Note: the PDK is modified. The flow below ran on IHP SG13G2 with a modified .lib file, in which the cells' delays, pin capacitances and power were randomly rescaled. The results are therefore not those of the original IHP SG13G2. The other PDK files (.lef, .gds, wire RC) are unchanged.

## src/rtl/dest_scoreboard_pkg.sv

```systemverilog
// rtl/dest_scoreboard_pkg.sv - shared types and constants for the destination scoreboard
// Contents: register-number width, the r0 constant, the scoreboard entry type and a
// helper that builds a stage-0 entry (register number forced to zero when not valid).
package dest_scoreboard_pkg;

  localparam int REG_W = 5;
  localparam logic [REG_W-1:0] REG_ZERO = 5'd0;

  typedef struct packed {
    logic             v;
    logic [REG_W-1:0] rnum;
  } sb_entry_t;

  // Empty slots always carry register 0 so a stale number never lingers in the pipe.
  function automatic sb_entry_t sb_entry_make(input logic v, input logic [REG_W-1:0] rnum);
    sb_entry_t e;
    e.v    = v;
    e.rnum = v ? rnum : REG_ZERO;
    return e;
  endfunction

endpackage

```

## src/rtl/dest_scoreboard_mux5.sv

```systemverilog
// rtl/dest_scoreboard_mux5.sv - 2:1 mux of 5-bit register numbers (write-register select)
// Ports:
//   sel  in  1  0 selects in0, 1 selects in1
//   in0  in  5  first candidate (rt)
//   in1  in  5  second candidate (rd)
//   out  out 5  selected register number
module dest_scoreboard_mux5
  import dest_scoreboard_pkg::*;
(
  input  logic             sel,
  input  logic [REG_W-1:0] in0,
  input  logic [REG_W-1:0] in1,
  output logic [REG_W-1:0] out
);

  assign out = sel ? in1 : in0;

endmodule

```

## src/rtl/dest_scoreboard.sv

```systemverilog
// rtl/dest_scoreboard.sv - destination select and in-flight write scoreboard with RAW stall
// Ports:
//   clk, reset                 clock, synchronous active-high reset
//   issue_valid                decoded instruction present this cycle
//   issue_regdst               0: dest = rt, 1: dest = rd
//   issue_regwrite             instruction writes the register file
//   issue_rs/issue_rt/issue_rd register fields of the issuing instruction
//   rs_used, rt_used           which sources the instruction actually reads
//   flush                      drop every in-flight entry
//   dst_sel, dst_reg           write-register mux select and result (combinational)
//   stall                      hold decode, insert a bubble
//   wb_valid, wb_reg           entry in the last stage (register being written back)
//   stall_count                saturating count of stalled cycles since reset
module dest_scoreboard
  import dest_scoreboard_pkg::*;
#(
  parameter int DEPTH = 3,
  parameter int CNT_W = 8
) (
  input  logic             clk,
  input  logic             reset,
  input  logic             issue_valid,
  input  logic             issue_regdst,
  input  logic             issue_regwrite,
  input  logic [REG_W-1:0] issue_rs,
  input  logic [REG_W-1:0] issue_rt,
  input  logic [REG_W-1:0] issue_rd,
  input  logic             rs_used,
  input  logic             rt_used,
  input  logic             flush,
  output logic             dst_sel,
  output logic [REG_W-1:0] dst_reg,
  output logic             stall,
  output logic             wb_valid,
  output logic [REG_W-1:0] wb_reg,
  output logic [CNT_W-1:0] stall_count
);

  sb_entry_t        sb [DEPTH];
  logic [DEPTH-1:0] hit_rs_k;
  logic [DEPTH-1:0] hit_rt_k;
  logic             hit_rs;
  logic             hit_rt;
  logic             load_v;

  assign dst_sel = issue_regdst;

  dest_scoreboard_mux5 u_mux5 (
    .sel (issue_regdst),
    .in0 (issue_rt),
    .in1 (issue_rd),
    .out (dst_reg)
  );

  // Every stage is compared, WB included: the register file does not forward
  // a value written in the same cycle it is read.
  for (genvar k = 0; k < DEPTH; k++) begin : g_cmp
    assign hit_rs_k[k] = sb[k].v && (sb[k].rnum == issue_rs) && (issue_rs != REG_ZERO);
    assign hit_rt_k[k] = sb[k].v && (sb[k].rnum == issue_rt) && (issue_rt != REG_ZERO);
  end

  assign hit_rs = |hit_rs_k;
  assign hit_rt = |hit_rt_k;
  assign stall  = issue_valid && ((rs_used && hit_rs) || (rt_used && hit_rt));

  // r0 writes are never tracked; a stalled instruction becomes a bubble.
  assign load_v = issue_valid && !stall && issue_regwrite && (dst_reg != REG_ZERO);

  always_ff @(posedge clk) begin
    if (reset) begin
      for (int k = 0; k < DEPTH; k++) begin
        sb[k] <= '0;
      end
      stall_count <= '0;
    end else begin
      if (flush) begin
        for (int k = 0; k < DEPTH; k++) begin
          sb[k] <= '0;
        end
      end else begin
        sb[0] <= sb_entry_make(load_v, dst_reg);
        for (int k = 1; k < DEPTH; k++) begin
          sb[k] <= sb[k-1];
        end
      end
      // Stall is still live during a flush cycle, so it is counted there too.
      if (stall && (stall_count != {CNT_W{1'b1}})) begin
        stall_count <= stall_count + CNT_W'(1);
      end
    end
  end

  assign wb_valid = sb[DEPTH-1].v;
  assign wb_reg   = sb[DEPTH-1].rnum;

endmodule
```

## config.mk

```make
export PLATFORM = ihp-sg13g2
export DESIGN_NAME = dest_scoreboard
export DESIGN_NICKNAME = d
export VERILOG_FILES = /design/src/rtl/dest_scoreboard_pkg.sv /design/src/rtl/dest_scoreboard_mux5.sv /design/src/rtl/dest_scoreboard.sv
export SDC_FILE = /design/constraint.sdc
export NUM_CORES = 1
export LEC_CHECK = 0
export CORE_AREA = 17 17 104 107
export DETAILED_ROUTE_END_ITERATION = 10
export DIE_AREA = 0 0 121 124
export DONT_BUFFER_PORTS = 1
export LIB_FILES = /design/modified/sg13g2_stdcell_typ_1p20V_25C.lib
export SKIP_CTS_REPAIR_TIMING = 1
export SLEW_MARGIN = 20
export SYNTH_ARGS = -nofsm -noshare
export SYNTH_HDL_FRONTEND = slang
export SYNTH_SLANG_ARGS = --single-unit
```

## constraint.sdc

```tcl
create_clock -name clk -period 2 [get_ports clk]
set_clock_uncertainty 0.1 [all_clocks]
set_input_delay 0.4 -clock clk [delete_from_list [all_inputs] [get_ports clk]]
set_output_delay 0.4 -clock clk [all_outputs]
set_load 0.005 [all_outputs]
```

## ihp-sg13g2_excerpts/config.mk

```make
# Excerpt of ihp-sg13g2/config.mk
# A value set with ?= is a default, which the design's own settings replace.
export DONT_USE_CELLS += \
sg13g2_lgcp_1 \
sg13g2_sighold \
sg13g2_slgcp_1 \
sg13g2_dfrbp_2
export CORE_MARGIN ?= 17.5
export PLACE_DENSITY ?= 0.65
export MIN_ROUTING_LAYER    ?= Metal2
export MAX_ROUTING_LAYER    ?= Metal5
```

## ihp-sg13g2_excerpts/tech.lef

```lef
# Excerpt of ihp-sg13g2/lef/sg13g2_tech.lef
LAYER Metal1
  TYPE ROUTING ;
  DIRECTION HORIZONTAL ;
  PITCH 0.42 ;
  WIDTH 0.16 ;
END Metal1
LAYER Metal2
  TYPE ROUTING ;
  DIRECTION VERTICAL ;
  PITCH 0.48 ;
  WIDTH 0.20 ;
END Metal2
LAYER Metal3
  TYPE ROUTING ;
  DIRECTION HORIZONTAL ;
  PITCH 0.42 ;
  WIDTH 0.20 ;
END Metal3
LAYER Metal4
  TYPE ROUTING ;
  DIRECTION VERTICAL ;
  PITCH 0.48 ;
  WIDTH 0.20 ;
END Metal4
LAYER Metal5
  TYPE ROUTING ;
  DIRECTION HORIZONTAL ;
  PITCH 0.42 ;
  WIDTH 0.20 ;
END Metal5
# Excerpt of ihp-sg13g2/lef/sg13g2_stdcell.lef
SITE CoreSite
  CLASS CORE ;
  SIZE 0.48 BY 3.78 ;
END CoreSite
```

## ihp-sg13g2_excerpts/setRC.tcl

```tcl
# Excerpt of ihp-sg13g2/setRC.tcl
# Resistance in kohm and capacitance in pF, per um of wire. Final timing uses extracted values instead.
set_layer_rc -layer Metal2 -resistance 2.53519E-03 -capacitance 1.69121E-04
set_layer_rc -layer Metal3 -resistance 1.54329E-03 -capacitance 1.82832E-04
set_layer_rc -layer Metal4 -resistance 6.31424E-04 -capacitance 1.66454E-04
set_layer_rc -layer Metal5 -resistance 6.84051E-04 -capacitance 8.57431E-05
set_wire_rc -signal -resistance 2.07259E-03 -capacitance 1.73072E-04
set_wire_rc -clock -resistance 2.48603E-03 -capacitance 1.44812E-04
```

## ihp-sg13g2_excerpts/modified/cells.lib

```liberty
/* modified .lib: these are not the original PDK's values */
/* Excerpt of the modified library that the flow read. It holds, for a selection of cell families,
   the type with the most instances after synthesis (run 1). Some cells of the worst setup path
   after layout (run 1) are included. Some of that path's arcs have their delay table, with only the
   index points near the path's slews and loads. Of an arc's conditions, only those that set its
   delay on the path are kept. Further tables are examples, with their first few index points only.
   Everything else is left out. */
/* /design/modified/sg13g2_stdcell_typ_1p20V_25C.lib (modified) */
library (sg13g2_stdcell_typ_1p20V_25C) {
  delay_model : table_lookup;
  capacitive_load_unit (1,pf);
  leakage_power_unit : "1pW";
  time_unit : "1ns";
  voltage_unit : "1V";
  nom_voltage : 1.2;
  power_lut_template (POWER_7x7ds1) {
    variable_1 : input_transition_time;
    variable_2 : total_output_net_capacitance;
  }
  lu_table_template (TIMING_DELAY_7x7ds1) {
    variable_1 : input_net_transition;
    variable_2 : total_output_net_capacitance;
  }
  power_lut_template (passive_POWER_7x1ds1) {
    variable_1 : input_transition_time;
  }
  cell (sg13g2_a21oi_1) {
    area : 9.072;
    cell_leakage_power : 60.6728;
    pin (Y) {
      direction : "output";
      function : "!((A1*A2)+B1)";
      max_capacitance : 0.3;
      timing () {
        related_pin : "A1";
        timing_sense : negative_unate;
        timing_type : combinational;
        cell_rise (TIMING_DELAY_7x7ds1) {
          index_1 ("0.0186, 0.0966, 0.174");
          index_2 ("0.001, 0.0234");
          values ( \
            "0.0286152, 0.109009", \
            "0.0443152, 0.128809", \
            "0.0529093, 0.145456" \
          );
        }
      }
    }
    pin (A1) {
      direction : "input";
      capacitance : 0.00289336;
      rise_capacitance : 0.00286648;
      fall_capacitance : 0.00292024;
    }
    pin (A2) {
      direction : "input";
      capacitance : 0.00292751;
      rise_capacitance : 0.00297199;
      fall_capacitance : 0.00288303;
    }
    pin (B1) {
      direction : "input";
      capacitance : 0.00276316;
      rise_capacitance : 0.00283085;
      fall_capacitance : 0.00269548;
    }
  }
  cell (sg13g2_and2_1) {
    area : 9.072;
    cell_leakage_power : 74.3094;
    pin (X) {
      direction : "output";
      function : "(A*B)";
      max_capacitance : 0.3;
      timing () {
        related_pin : "A";
        timing_sense : positive_unate;
        timing_type : combinational;
        cell_rise (TIMING_DELAY_7x7ds1) {
          index_1 ("0.0186, 0.0966");
          index_2 ("0.001, 0.0234, 0.039");
          values ( \
            "0.051712, 0.105364, 0.139452", \
            "0.07682, 0.131231, 0.16526" \
          );
        }
      }
      internal_power () {
        related_pin : "B";
        rise_power (POWER_7x7ds1) {
          index_1 ("0.0186, 0.0966, 0.174");
          index_2 ("0.001, 0.0234, 0.039");
          values ( \
            "0.0089793, 0.00944177, 0.00944447", \
            "0.00869601, 0.00911, 0.0092207", \
            "0.0086444, 0.0089895, 0.00902945" \
          );
        }
      }
    }
    pin (A) {
      direction : "input";
      capacitance : 0.00226288;
      rise_capacitance : 0.00226449;
      fall_capacitance : 0.00226126;
    }
    pin (B) {
      direction : "input";
      capacitance : 0.00225715;
      rise_capacitance : 0.00230465;
      fall_capacitance : 0.00220964;
    }
  }
  cell (sg13g2_buf_1) {
    area : 7.2576;
    cell_leakage_power : 91.5631;
    pin (X) {
      direction : "output";
      function : "A";
      max_capacitance : 0.3;
      timing () {
        related_pin : "A";
        timing_sense : positive_unate;
        timing_type : combinational;
        cell_rise (TIMING_DELAY_7x7ds1) {
          index_1 ("0.0186, 0.0966");
          index_2 ("0.001, 0.0234, 0.039");
          values ( \
            "0.0318086, 0.0738016, 0.10169", \
            "0.0531036, 0.0955059, 0.12344" \
          );
        }
      }
    }
    pin (A) {
      direction : "input";
      capacitance : 0.00158437;
      rise_capacitance : 0.00160491;
      fall_capacitance : 0.00156383;
    }
  }
  cell (sg13g2_dfrbpq_1) {
    area : 48.9888;
    cell_leakage_power : 357.361;
    pin (Q) {
      direction : "output";
      function : "IQ";
      max_capacitance : 0.3;
      timing () {
        related_pin : "CLK";
        timing_sense : non_unate;
        timing_type : rising_edge;
        cell_rise (TIMING_DELAY_7x7ds1) {
          index_1 ("0.0186, 0.0966, 0.174");
          index_2 ("0.001, 0.0234");
          values ( \
            "0.135991, 0.192754", \
            "0.168678, 0.225941", \
            "0.19101, 0.248168" \
          );
        }
      }
    }
    pin (CLK) {
      direction : "input";
      capacitance : 0.00279738;
      rise_capacitance : 0.00299904;
      fall_capacitance : 0.0025621;
      internal_power () {
        rise_power (passive_POWER_7x1ds1) {
          index_1 ("0.0186, 0.0966, 0.174");
          values ( \
            "0.0109363, 0.0105539, 0.01058" \
          );
        }
      }
    }
    pin (D) {
      direction : "input";
      capacitance : 0.00143382;
      rise_capacitance : 0.00142363;
      fall_capacitance : 0.00144402;
    }
    pin (RESET_B) {
      direction : "input";
      capacitance : 0.00513753;
      rise_capacitance : 0.00514756;
      fall_capacitance : 0.00512916;
    }
    ff (IQ,IQN) {
      clear : "RESET_B'";
      clocked_on : "CLK";
      next_state : "D";
    }
  }
  cell (sg13g2_inv_1) {
    area : 5.4432;
    cell_leakage_power : 51.6626;
    pin (Y) {
      direction : "output";
      function : "!(A)";
      max_capacitance : 0.3;
      timing () {
        related_pin : "A";
        timing_sense : negative_unate;
        timing_type : combinational;
        cell_rise (TIMING_DELAY_7x7ds1) {
          index_1 ("0.0186, 0.0966");
          index_2 ("0.001, 0.0234, 0.039");
          values ( \
            "0.0164518, 0.0679175, 0.10251", \
            "0.0318667, 0.101903, 0.137874" \
          );
        }
      }
    }
    pin (A) {
      direction : "input";
      capacitance : 0.00298215;
      rise_capacitance : 0.00303597;
      fall_capacitance : 0.00292834;
    }
  }
  cell (sg13g2_mux2_2) {
    area : 19.9584;
    cell_leakage_power : 315.478;
    pin (X) {
      direction : "output";
      function : "(!S*A0)+(S*A1)";
      max_capacitance : 0.6;
      timing () {
        related_pin : "A0";
        timing_sense : positive_unate;
        timing_type : combinational;
        cell_rise (TIMING_DELAY_7x7ds1) {
          index_1 ("0.0186, 0.0966, 0.174");
          index_2 ("0.001, 0.0468");
          values ( \
            "0.0900114, 0.167762", \
            "0.127689, 0.205887", \
            "0.155061, 0.234901" \
          );
        }
      }
    }
    pin (A0) {
      direction : "input";
      capacitance : 0.00191274;
      rise_capacitance : 0.00193997;
      fall_capacitance : 0.00188549;
    }
    pin (A1) {
      direction : "input";
      capacitance : 0.00198394;
      rise_capacitance : 0.00201127;
      fall_capacitance : 0.00195661;
    }
    pin (S) {
      direction : "input";
      capacitance : 0.0034791;
      rise_capacitance : 0.00351113;
      fall_capacitance : 0.00344707;
    }
  }
  cell (sg13g2_nand3_1) {
    area : 9.072;
    cell_leakage_power : 53.1827;
    pin (Y) {
      direction : "output";
      function : "!(A*B*C)";
      max_capacitance : 0.3;
      timing () {
        related_pin : "B";
        timing_sense : negative_unate;
        timing_type : combinational;
        cell_fall (TIMING_DELAY_7x7ds1) {
          index_1 ("0.0186, 0.0966, 0.174, 0.3294");
          index_2 ("0.001, 0.0234");
          values ( \
            "0.0389198, 0.137709", \
            "0.0578897, 0.162837", \
            "0.0703989, 0.185866", \
            "0.0872657, 0.225225" \
          );
        }
      }
    }
    pin (A) {
      direction : "input";
      capacitance : 0.00285097;
      rise_capacitance : 0.00288658;
      fall_capacitance : 0.00281536;
    }
    pin (B) {
      direction : "input";
      capacitance : 0.0029794;
      rise_capacitance : 0.00308376;
      fall_capacitance : 0.00287503;
    }
    pin (C) {
      direction : "input";
      capacitance : 0.00294938;
      rise_capacitance : 0.00306925;
      fall_capacitance : 0.00282951;
    }
  }
  cell (sg13g2_nor2_1) {
    area : 7.2576;
    cell_leakage_power : 63.0219;
    pin (Y) {
      direction : "output";
      function : "!(A+B)";
      max_capacitance : 0.3;
    }
    pin (A) {
      direction : "input";
      capacitance : 0.00206766;
      rise_capacitance : 0.00204828;
      fall_capacitance : 0.00208704;
    }
    pin (B) {
      direction : "input";
      capacitance : 0.00198496;
      rise_capacitance : 0.00203508;
      fall_capacitance : 0.00193483;
    }
  }
  cell (sg13g2_nor4_2) {
    area : 21.7728;
    pin (Y) {
      direction : "output";
      function : "!(A+B+C+D)";
      max_capacitance : 0.6;
      timing () {
        related_pin : "A";
        timing_sense : negative_unate;
        timing_type : combinational;
        cell_rise (TIMING_DELAY_7x7ds1) {
          index_1 ("0.0186, 0.0966");
          index_2 ("0.001, 0.0468");
          values ( \
            "0.117876, 0.409281", \
            "0.14486, 0.436847" \
          );
        }
      }
    }
    pin (A) {
      direction : "input";
      capacitance : 0.00391604;
      rise_capacitance : 0.0038708;
      fall_capacitance : 0.00396127;
    }
    pin (B) {
      direction : "input";
      capacitance : 0.00388767;
      rise_capacitance : 0.00387587;
      fall_capacitance : 0.00389946;
    }
    pin (C) {
      direction : "input";
      capacitance : 0.003857;
      rise_capacitance : 0.0038761;
      fall_capacitance : 0.0038379;
    }
    pin (D) {
      direction : "input";
      capacitance : 0.0037631;
      rise_capacitance : 0.0038887;
      fall_capacitance : 0.0036375;
    }
  }
  cell (sg13g2_o21ai_1) {
    area : 9.072;
    cell_leakage_power : 88.648;
    pin (Y) {
      direction : "output";
      function : "!((A1+A2)*B1)";
      max_capacitance : 0.3;
      timing () {
        related_pin : "A1";
        timing_sense : negative_unate;
        timing_type : combinational;
        cell_rise (TIMING_DELAY_7x7ds1) {
          index_1 ("0.0186, 0.0966");
          index_2 ("0.001, 0.0234");
          values ( \
            "0.0648363, 0.216918", \
            "0.0924879, 0.248351" \
          );
        }
      }
    }
    pin (A1) {
      direction : "input";
      capacitance : 0.00246123;
      rise_capacitance : 0.00252885;
      fall_capacitance : 0.00239361;
    }
    pin (A2) {
      direction : "input";
      capacitance : 0.00243864;
      rise_capacitance : 0.0025751;
      fall_capacitance : 0.00230217;
    }
    pin (B1) {
      direction : "input";
      capacitance : 0.00234303;
      rise_capacitance : 0.00240872;
      fall_capacitance : 0.00227734;
    }
  }
  cell (sg13g2_or2_1) {
    area : 9.072;
    cell_leakage_power : 88.4691;
    pin (X) {
      direction : "output";
      function : "(A+B)";
      max_capacitance : 0.3;
      timing () {
        related_pin : "B";
        timing_sense : positive_unate;
        timing_type : combinational;
        cell_rise (TIMING_DELAY_7x7ds1) {
          index_1 ("0.0186, 0.0966");
          index_2 ("0.001, 0.0234");
          values ( \
            "0.0307925, 0.0695114", \
            "0.0509551, 0.0900853" \
          );
        }
      }
    }
    pin (A) {
      direction : "input";
      capacitance : 0.00195031;
      rise_capacitance : 0.00194285;
      fall_capacitance : 0.00195777;
    }
    pin (B) {
      direction : "input";
      capacitance : 0.00181472;
      rise_capacitance : 0.00185568;
      fall_capacitance : 0.00177376;
    }
  }
  cell (sg13g2_tiehi) {
    area : 7.2576;
    cell_leakage_power : 46.4529;
    pin (L_HI) {
      direction : "output";
      function : "1";
    }
  }
  cell (sg13g2_xor2_1) {
    area : 14.5152;
    cell_leakage_power : 170.032;
    pin (X) {
      direction : "output";
      function : "(A^B)";
      max_capacitance : 0.3;
      timing () {
        related_pin : "A";
        timing_sense : positive_unate;
        timing_type : combinational;
        when : "!B";
        cell_fall (TIMING_DELAY_7x7ds1) {
          index_1 ("0.0186, 0.0966");
          index_2 ("0.001, 0.0234");
          values ( \
            "0.0788912, 0.134271", \
            "0.104924, 0.161216" \
          );
        }
      }
      internal_power () {
        related_pin : "B";
        rise_power (POWER_7x7ds1) {
          index_1 ("0.0186, 0.0966, 0.174");
          index_2 ("0.001, 0.0234");
          values ( \
            "0.00549195, 0.00516834", \
            "0.00495336, 0.00491046", \
            "0.00483307, 0.00484943" \
          );
        }
      }
    }
    pin (A) {
      direction : "input";
      capacitance : 0.00419405;
      rise_capacitance : 0.00424396;
      fall_capacitance : 0.00414412;
    }
    pin (B) {
      direction : "input";
      capacitance : 0.003749;
      rise_capacitance : 0.00380824;
      fall_capacitance : 0.00368975;
    }
  }
}
```

# results with the modified .lib
# Word level (Yosys, flattened, before mapping)
# Memories as Yosys holds them, arrays and structs flattened.
# Index checks and enable logic that the tools add are counted.
# W data, S select, Z words.
[word_totals]
ram_bits = 18
input_bits = 23
ff_bits = 8
wordCells = 58
memories = 1
output_inout_bits = 21
[classes]
muxes = 16
n_addsub = 1
n_bitwise = 6
n_eq_ne = 7
reduce_logical = 26
[mem_list]
columns = ["memory", "words", "width", "rd", "rd_clocked_by_memory_dff", "wr", "line", "rtl"]
rows = [
  ["sb", 3, 6, 3, 0, 3, "dest_scoreboard.sv:39", "sb_entry_t sb [DEPTH];"],
]
[ops]
columns = ["cell", "n"]
rows = [
  ["$mux W6", 6],
  ["$eq A5 B5 Y1", 6],
  ["$logic_and A1 B1 Y1", 19],
  ["$reduce_bool A5 Y1", 3],
  ["$mux W5", 2],
  ["$add A8 B1 Y8 const B", 1],
  ["$mux W1", 8],
  ["$ne A8 B8 Y1 const B", 1],
  ["$or A1 B1 Y1", 6],
  ["$reduce_or A3 Y1", 2],
  ["$logic_not A1 Y1", 1],
  ["$logic_or A1 B1 Y1", 1],
]

# Longest topological paths before layout
# Gate-level depths: netlist (run 1).
[depth]
word_depth = 13
depth_mapped = 7
depth_no_buf = 6

# By module
# Synthesis (run 1) repeated with hierarchy kept, for this count alone.
[hier_totals]
hier_cells = 169
hier_area_um2 = 2879.4
[modules_own_cells]
columns = ["module", "n_inst", "cells_per_inst", "area_per_inst_um2"]
rows = [
  ["dest_scoreboard", 1, 164, 2788.7],
  ["dest_scoreboard_mux5", 1, 5, 90.7],
]

# Worst setup path before layout (run 1)
# No wires, ideal clock.
[synth_timing]
path_kind = "input port to output port"
start = "input issue_rs[4]"
end = "output stall"
setup_slack_ns = 0.653
t_arrival_ns = 0.847
path_stages = 5
required_ns = 1.500
path_cell_list = "xor2_1 -> nor4_2 -> nand3_1 -> a21oi_1 -> or2_1"
[synth_via]
elab_chain_len = 7
elab_cells_between_ends = 14
classes_between = "3 x eq/ne; 11 x reduce/logical"
[synth_rtl]
columns = ["element", "line", "rtl"]
rows = [
  ["start, declared", "dest_scoreboard.sv:25", "input logic [REG_W-1:0] issue_rs,"],
  ["$eq A5 B5 Y1", "dest_scoreboard.sv:58", "assign hit_rs_k[k] = sb[k].v && (sb[k].rnum == issue_rs) && (issue_rs != REG_ZERO);"],
  ["$logic_and A1 B1 Y1 (2 in a row)", "dest_scoreboard.sv:58", ""],
  ["$reduce_or A3 Y1 (*)", "dest_scoreboard.sv:62", "assign hit_rs = |hit_rs_k;"],
  ["$logic_and A1 B1 Y1 (*)", "dest_scoreboard.sv:64", "assign stall = issue_valid && ((rs_used && hit_rs) || (rt_used && hit_rt));"],
  ["$logic_or A1 B1 Y1 (*)", "dest_scoreboard.sv:64", ""],
  ["$logic_and A1 B1 Y1 (*)", "dest_scoreboard.sv:64", ""],
  ["end, declared", "dest_scoreboard.sv:33", "output logic stall,"],
]
# Every way passes the cells marked *; elsewhere a longest branch is shown, timed or not.

# Worst setup path after layout (run 1)
[layout_timing]
start = "input issue_rt[2]"
end = "output stall"
[layout_via]
elab_chain_len = 7
elab_cells_between_ends = 14
classes_between = "3 x eq/ne; 11 x reduce/logical"
[layout_rtl]
columns = ["element", "line", "rtl"]
rows = [
  ["start, declared", "dest_scoreboard.sv:26", "input logic [REG_W-1:0] issue_rt,"],
  ["$eq A5 B5 Y1", "dest_scoreboard.sv:59", "assign hit_rt_k[k] = sb[k].v && (sb[k].rnum == issue_rt) && (issue_rt != REG_ZERO);"],
  ["$logic_and A1 B1 Y1 (2 in a row)", "dest_scoreboard.sv:59", ""],
  ["$reduce_or A3 Y1 (*)", "dest_scoreboard.sv:63", "assign hit_rt = |hit_rt_k;"],
  ["$logic_and A1 B1 Y1 (*)", "dest_scoreboard.sv:64", ""],
  ["$logic_or A1 B1 Y1 (*)", "dest_scoreboard.sv:64", ""],
  ["$logic_and A1 B1 Y1 (*)", "dest_scoreboard.sv:64", ""],
]
# Marked as above.

# The excerpt's cells in the synthesized netlist (run 1)
[synth_cells_by_type]
columns = ["cell", "n", "area_um2"]
rows = [
  ["dfrbpq_1", 26, 1273.7],
  ["and2_1", 26, 235.9],
  ["xor2_1", 24, 348.4],
  ["a21oi_1", 13, 117.9],
  ["inv_1", 11, 59.9],
  ["buf_1", 8, 58.1],
  ["nand3_1", 7, 63.5],
  ["nor2_1", 6, 43.5],
  ["nor4_2", 5, 108.9],
  ["mux2_2", 4, 79.8],
  ["o21ai_1", 3, 27.2],
  ["or2_1", 1, 9.1],
  ["tiehi", 1, 7.3],
  ["other types (13)", 36, 473.5],
  ["total", 171, 2906.6],
]

# Slew, load and delay along the final worst setup path (run 1)
# Extracted parasitics: loads include the wires, and delays are computed at the effective capacitance, not at the whole load.
[layout_launch]
path_kind = "input port to output port"
input_arrival_ns = 0.4000
[layout_path_arcs]
columns = ["cell", "arc", "edge_in_out", "input_wire_delay_ns", "in_slew_ns", "load_pF", "cell_delay_ns", "t_out_ns"]
rows = [
  ["xor2_1", "A to X", "fall to fall", 0.0005, 0.0010, 0.0091, 0.0928, 0.4933],
  ["nor4_2", "A to Y", "fall to rise", 0.0002, 0.0690, 0.0043, 0.1565, 0.6500],
  ["nand3_1", "B to Y", "rise to fall", 0.0000, 0.1062, 0.0182, 0.1407, 0.7907],
  ["a21oi_1", "A1 to Y", "fall to rise", 0.0004, 0.1260, 0.0124, 0.0920, 0.8832],
  ["or2_1", "B to X", "rise to rise", 0.0001, 0.0775, 0.0169, 0.0736, 0.9569],
]
[layout_capture]
t_arrival_ns = 0.9572
required_ns = 1.5000
setup_slack_ns = 0.5428

# results with the modified .lib
==> results of run 1 <==
==> state kept, by name (all words and copies together), names as in the netlist <==
signal / cells
sb: 18
stall_count: 8
==> routing by layer <==
| layer | GRT usage, % | share of wire (%) | vias up |
|---|---|---|---|
| Metal4 | 0 | 0.14 | 0 |
| Metal1 | - | - | 610 |
| Metal5 | 0 | 0 | - |
| Metal2 | 12.0 | 56 | 482 |
| Metal3 | 7.99 | 44 | 2 |
==> cells in the mapped netlist (all sizes together) <==
cell    count
nand2       3
nor2b       5
tiehi       1
xor2       24
nand3       7
and3        1
a221oi      2
nor4       10
and4        1
a21oi      13
a21o        3
o21ai       3
nor2        6
or2         1
xnor2       6
inv        11
dfrbpq     26
nand4       2
and2       26
a22oi       2
mux2        8
buf        10
==> power breakdown <==
part           switching (mW)  internal (mW)
Combinational          0.0231         0.0200
Sequential            0.00168          0.701
Clock                   0.108         0.0989
==> kinds of logic (layout without fill, tap and decap cells) <==
family          Yosys count  count (layout)
simple gates             62              62
xor+xnor                 30              30
flops                    26              26
compound gates           23              23
buf+inv                  21              19
mux                       8               8
other cells               1              26
==> worst min-delay path by stage <==
| stage | start | to | slack, ps | depth (start not counted) |
|---|---|---|---|---|
| after global routing | sb[0][11] | sb[0][17] | 150 | 1 |
| after CTS | sb[0][11] | sb[0][17] | 140 | 1 |
| after floorplan | sb[0][11] | sb[0][17] | 120 | 1 |
| after detailed placement | sb[0][11] | sb[0][17] | 130 | 1 |
| after global placement | sb[0][11] | sb[0][17] | 130 | 1 |
| final | sb[0][11] | sb[0][17] | 130 | 1 |
==> cell type report <==
| type | count | area (µm²) | area share (%) |
|---|---|---|---|
| clock inverters | 2 | 10.9 | 0.355 |
| tie cells | 26 | 189 | 6.15 |
| repair buffers | 1 | 7.26 | 0.237 |
| multi-input cells | 123 | 1450 | 47.4 |
| flip-flops and latches | 26 | 1270 | 41.5 |
| inverters | 11 | 59.9 | 1.95 |
| clock buffers | 5 | 72.6 | 2.37 |
==> through the flow <==
step	util (%)	std cells
2_1_floorplan	-	196
3_3_place_gp	39.7	187
3_5_place_dp	39.7	187
4_1_cts	40.8	194
5_1_grt	40.8	194
6_report	40.8	194
==> impl_metrics.py, run 1 <==
metrics = {
    "global_routing": {
        "grt_overflow": 0,
        "antenna_found_initial": 0,
        "grt_pass1_vias": 1161,
        "grt_pass1_wl_um": 8010,
        "grt_util_all_layers_pct": 4.91,
        "grt_max_degree": 14,
    },
    "power_and_ir_drop": {
        "power_density_nw_per_um2": 311,
        "leakagePower_nw": 225,
        "p_total_mw": 0.953,
        "ir_worst_vdd_v": 0.00236,
    },
    "worst_setup_path": {
        "crit_buf_inv": 0,
        "worstPathCellList": "xor2_1, nor4_2, nand3_1, a21oi_1, or2_1",
        "crit_slowest_cell": "nor4_2",
        "reg2reg_to": "stall_count[2]",
        "rr_startpoint": "sb[0][13]",
        "crit_path_max_fanout": 5,
        "rr_worst_depth": 6,
        "cp.depth": 5,
        "end_kind": "primary output",
        "max_stage_delay_ps": 160,
        "path_class": "in -> out",
        "endpoint": "stall",
        "critPathArrivalTime_ps": 960,
        "cpLargestDelayFamily": "simple AND/OR/NAND/NOR gates",
        "cp-startpoint": "issue_rt[2]",
        "r2r_slack_ps": 890,
        "crit_path_start_kind": "input pin",
        "crit_required_ps": 1500,
    },
    "yosys": {
        "synth_top_cell_by_area": "dfrbpq_1",
        "synth_top_cell_area_share_pct": 43.8,
        "yosysSeqAreaShare_pct": 43.8,
        "ys_seq_elements": 26,
        "synth_area_um2": 2910,
        "yosys_warnings": 1,
        "synth_comb_area_leader": "simple AND/OR/NAND/NOR gates",
        "syn_area_per_cell_um2": 17.0,
        "synth_xor_area_share_pct": 15.0,
        "synth.area.mux_share_pct": 5.24,
        "netlist_instances": 171,
        "synth-simple-area-share_pct": 21.7,
        "synth_compound_area_share_pct": 8.05,
        "ys_top_cells_by_area": "dfrbpq_1, xor2_1, and2_1, a21oi_1, nor4_2",
        "ys_types": 26,
    },
    "cells_and_area": {
        "stdcell_area_um2": 3070,
        "area_growth_pct": 5.49,
        "fillers": 480,
        "final_nets": 217,
        "final_cell_mix": "and2_1, dfrbpq_1, tiehi",
        "antenna_cells": 0,
        "drive_gt1_share_pct": 7.22,
    },
    "place": {
        "placed_area_um2": 2980,
        "port-buffer-count": 0,
        "hpwl_um": 4310,
        "gp_congestion": 0.493,
        "place_ws_ps": 528,
    },
    "run_status": {
        "status": "finished clean",
    },
    "route": {
        "final_antenna_net_count": 0,
        "vias_per_cell": 5.64,
        "avgRoutedWirePerCell_um": 26.5,
        "dr.pass1.iters": 4,
        "routed_wl_um": 5150,
        "metal2_length_um": 2880,
        "drc_errors": 0,
        "metal3WireLength_um": 2270,
        "drt_iter0_drc": 36,
        "vias": 1094,
        "dr_wl_metal4_um": 7,
    },
    "min_path": {
        "hold_class": "reg -> reg",
    },
    "floorplan": {
        "num_io_pins": 44,
        "die_w_um": 121,
        "fp.dieH_um": 124,
        "tap_cells": 0,
        "rows": 23,
        "initial_core_util_pct": 38.7,
        "dieArea_um2": 15000,
        "core_area_um2": 7510,
    },
    "timing": {
        "finalSetupViolations": 0,
        "hold_viol_final": 0,
        "fmax_mhz": 686,
        "tightestPinTransition_ps": 254,
        "final.setup.worst_slack_ps": 543,
        "rsz0062_at_grt": "no",
        "min_period_ps": 1460,
        "drv_fanout": 0,
        "whs_ps": 133,
        "maxSlewViolCount": 0,
        "slew_headroom_pct": 89.9,
        "fin_tns_setup_ps": 0,
        "period_share_pct": 72.9,
    },
    "cts": {
        "clk_latency_ps": 120,
        "clock_sinks": 26,
        "htreeDepth": 2,
        "path_clk_slew_ps": 30,
        "cts-root-buf": "buf_4",
        "numCtsBuffers": 5,
        "tritoncts": "done",
        "cts_buffer_depth": 2,
    },
    "flow_run": {
        "maxCapViolCount": 0,
    },
}
(Power assumes the default switching activity.)
==> inputs of run 2 (changes only) <==
==> constraint.sdc (replaced) <==
create_clock -name clk -period 1.2 [get_ports clk]
set_clock_uncertainty 0.1 [all_clocks]
set_input_delay 0.24 -clock clk [delete_from_list [all_inputs] [get_ports clk]]
set_output_delay 0.24 -clock clk [all_outputs]
set_load 0.005 [all_outputs]
# results with the modified .lib
==> impl_metrics.py, run 2 (synthesis gave the netlist of run 1 again) <==
metrics = {
    "floorplan": {
        "tap_cells": 0,
        "core_area_um2": 7510,
        "initial_core_util_pct": 38.7,
        "dieArea_um2": 15000,
        "die_w_um": 121,
        "rows": 23,
        "fp.dieH_um": 124,
        "num_io_pins": 44,
    },
    "cells_and_area": {
        "biggestRegsByFlops": "sb (18), stall_count (8)",
        "multiInputGateArea_um2": 1480,
        "drive_gt1_share_pct": 10.8,
        "final_cell_mix": "and2_1, tiehi, xor2_1, dfrbpq_1, inv_1",
        "fillers": 477,
        "top_register": "sb",
        "seq_area_um2": 1280,
        "antenna_cells": 0,
        "final_nets": 226,
        "largest_reg_flops": 18,
        "area_growth_pct": 8.86,
        "final_util_pct": 42.1,
    },
    "power_and_ir_drop": {
        "p_total_mw": 1.59,
        "leakagePower_nw": 221,
        "power_density_nw_per_um2": 504,
        "ir_worst_vdd_v": 0.00315,
    },
    "worst_setup_path": {
        "crit_required_ps": 860,
        "cpLargestDelayFamily": "simple AND/OR/NAND/NOR gates",
        "crit_buf_inv": 0,
        "worstPathCellList": "xor2_1, nor4_1, a22oi_1, a21oi_1, or2_1",
        "crit_path_start_kind": "flop",
        "path_class": "reg -> out",
        "crit_path_max_fanout": 4,
        "max_stage_delay_ps": 180,
        "end_kind": "primary output",
        "critPathArrivalTime_ps": 830,
        "crit_slowest_cell": "dfrbpq_1",
    },
    "cts": {
        "path_clk_slew_ps": 30,
        "clk_latency_ps": 120,
        "clock_sinks": 26,
        "htreeDepth": 2,
        "numCtsBuffers": 5,
        "tritoncts": "done",
        "cts_buffer_depth": 2,
        "cts-root-buf": "buf_4",
    },
    "route": {
        "vias_per_cell": 5.48,
        "metal2_length_um": 2960,
        "routed_wl_um": 5260,
        "dr_wl_metal4_um": 9,
        "vias": 1112,
        "metal3WireLength_um": 2290,
        "drc_errors": 0,
        "avgRoutedWirePerCell_um": 25.9,
        "dr.pass1.iters": 4,
        "drt_iter0_drc": 42,
        "final_antenna_net_count": 0,
    },
    "timing": {
        "maxSlewViolCount": 0,
        "fmax_mhz": 857,
        "drv_fanout": 0,
        "tightestPinTransition_ps": 261,
        "slew_headroom_pct": 89.6,
        "min_period_ps": 1170,
        "hold_viol_final": 0,
        "period_share_pct": 97.3,
        "final.setup.worst_slack_ps": 32.6,
        "fin_tns_setup_ps": 0,
        "rsz0062_at_grt": "yes",
        "finalSetupViolations": 0,
    },
    "global_routing": {
        "grt_overflow": 0,
        "grt_max_degree": 14,
        "grt_pass1_wl_um": 8270,
        "antenna_found_initial": 0,
        "grt_util_all_layers_pct": 5.10,
        "grt_pass1_vias": 1198,
    },
    "place": {
        "hpwl_um": 4290,
        "place_ws_ps": 15.5,
        "gp_congestion": 0.490,
        "port-buffer-count": 0,
    },
    "flow_run": {
        "maxCapViolCount": 0,
    },
    "min_path": {
        "hold_class": "in -> reg",
    },
    "run_status": {
        "status": "finished clean",
    },
}
[run 2: cell count changes in the layout (fill, tap and decap cells not counted), sizes merged]
cell  change
buf       +9
[run 2: path summary, 6_finish.rpt]
path,from,endpoint,slack (ps),depth (start not counted)
worst min register to register,sb[0][11],sb[0][17],140,1
worst max-delay path,sb[0][13],stall,30,5
worst min-delay path,reset,stall_count[0],60,1
worst max register to register,sb[0][14],stall_count[1],80,7
[run 2: cell type report]
| cell class | instances | share of cell area [%] |
|---|---|---|
| clock buffer | 5 | 2.29 |
| clock inverter | 2 | 0.344 |
| tie | 26 | 5.96 |
| multi-input combinational | 123 | 46.8 |
| timing repair buffer | 10 | 2.29 |
| sequential | 26 | 40.4 |
| inverter | 11 | 1.89 |
[run 2: layer usage]
layer   vias up  part of all wire (%)  global-route usage (%)
Metal5        -                     0                       0
Metal2      480                    56                    12.7
Metal4        0                  0.17                       0
Metal1      630                     -                       -
Metal3        2                    44                    8.16
[run 2: metrics by stage]
step,hold slack (ps),instances,cell area [µm²]
final,61.2,203,3160
after global routing,51.4,203,3160
after CTS,61.1,198,3100
after detailed placement,125,191,3010
after global placement,125,191,3010
after floorplan,118,196,3090
[run 2: report_power, final]
part	switching, mW	internal, mW
Sequential	0.00271	1.17
Combinational	0.0387	0.0340
Clock	0.186	0.165
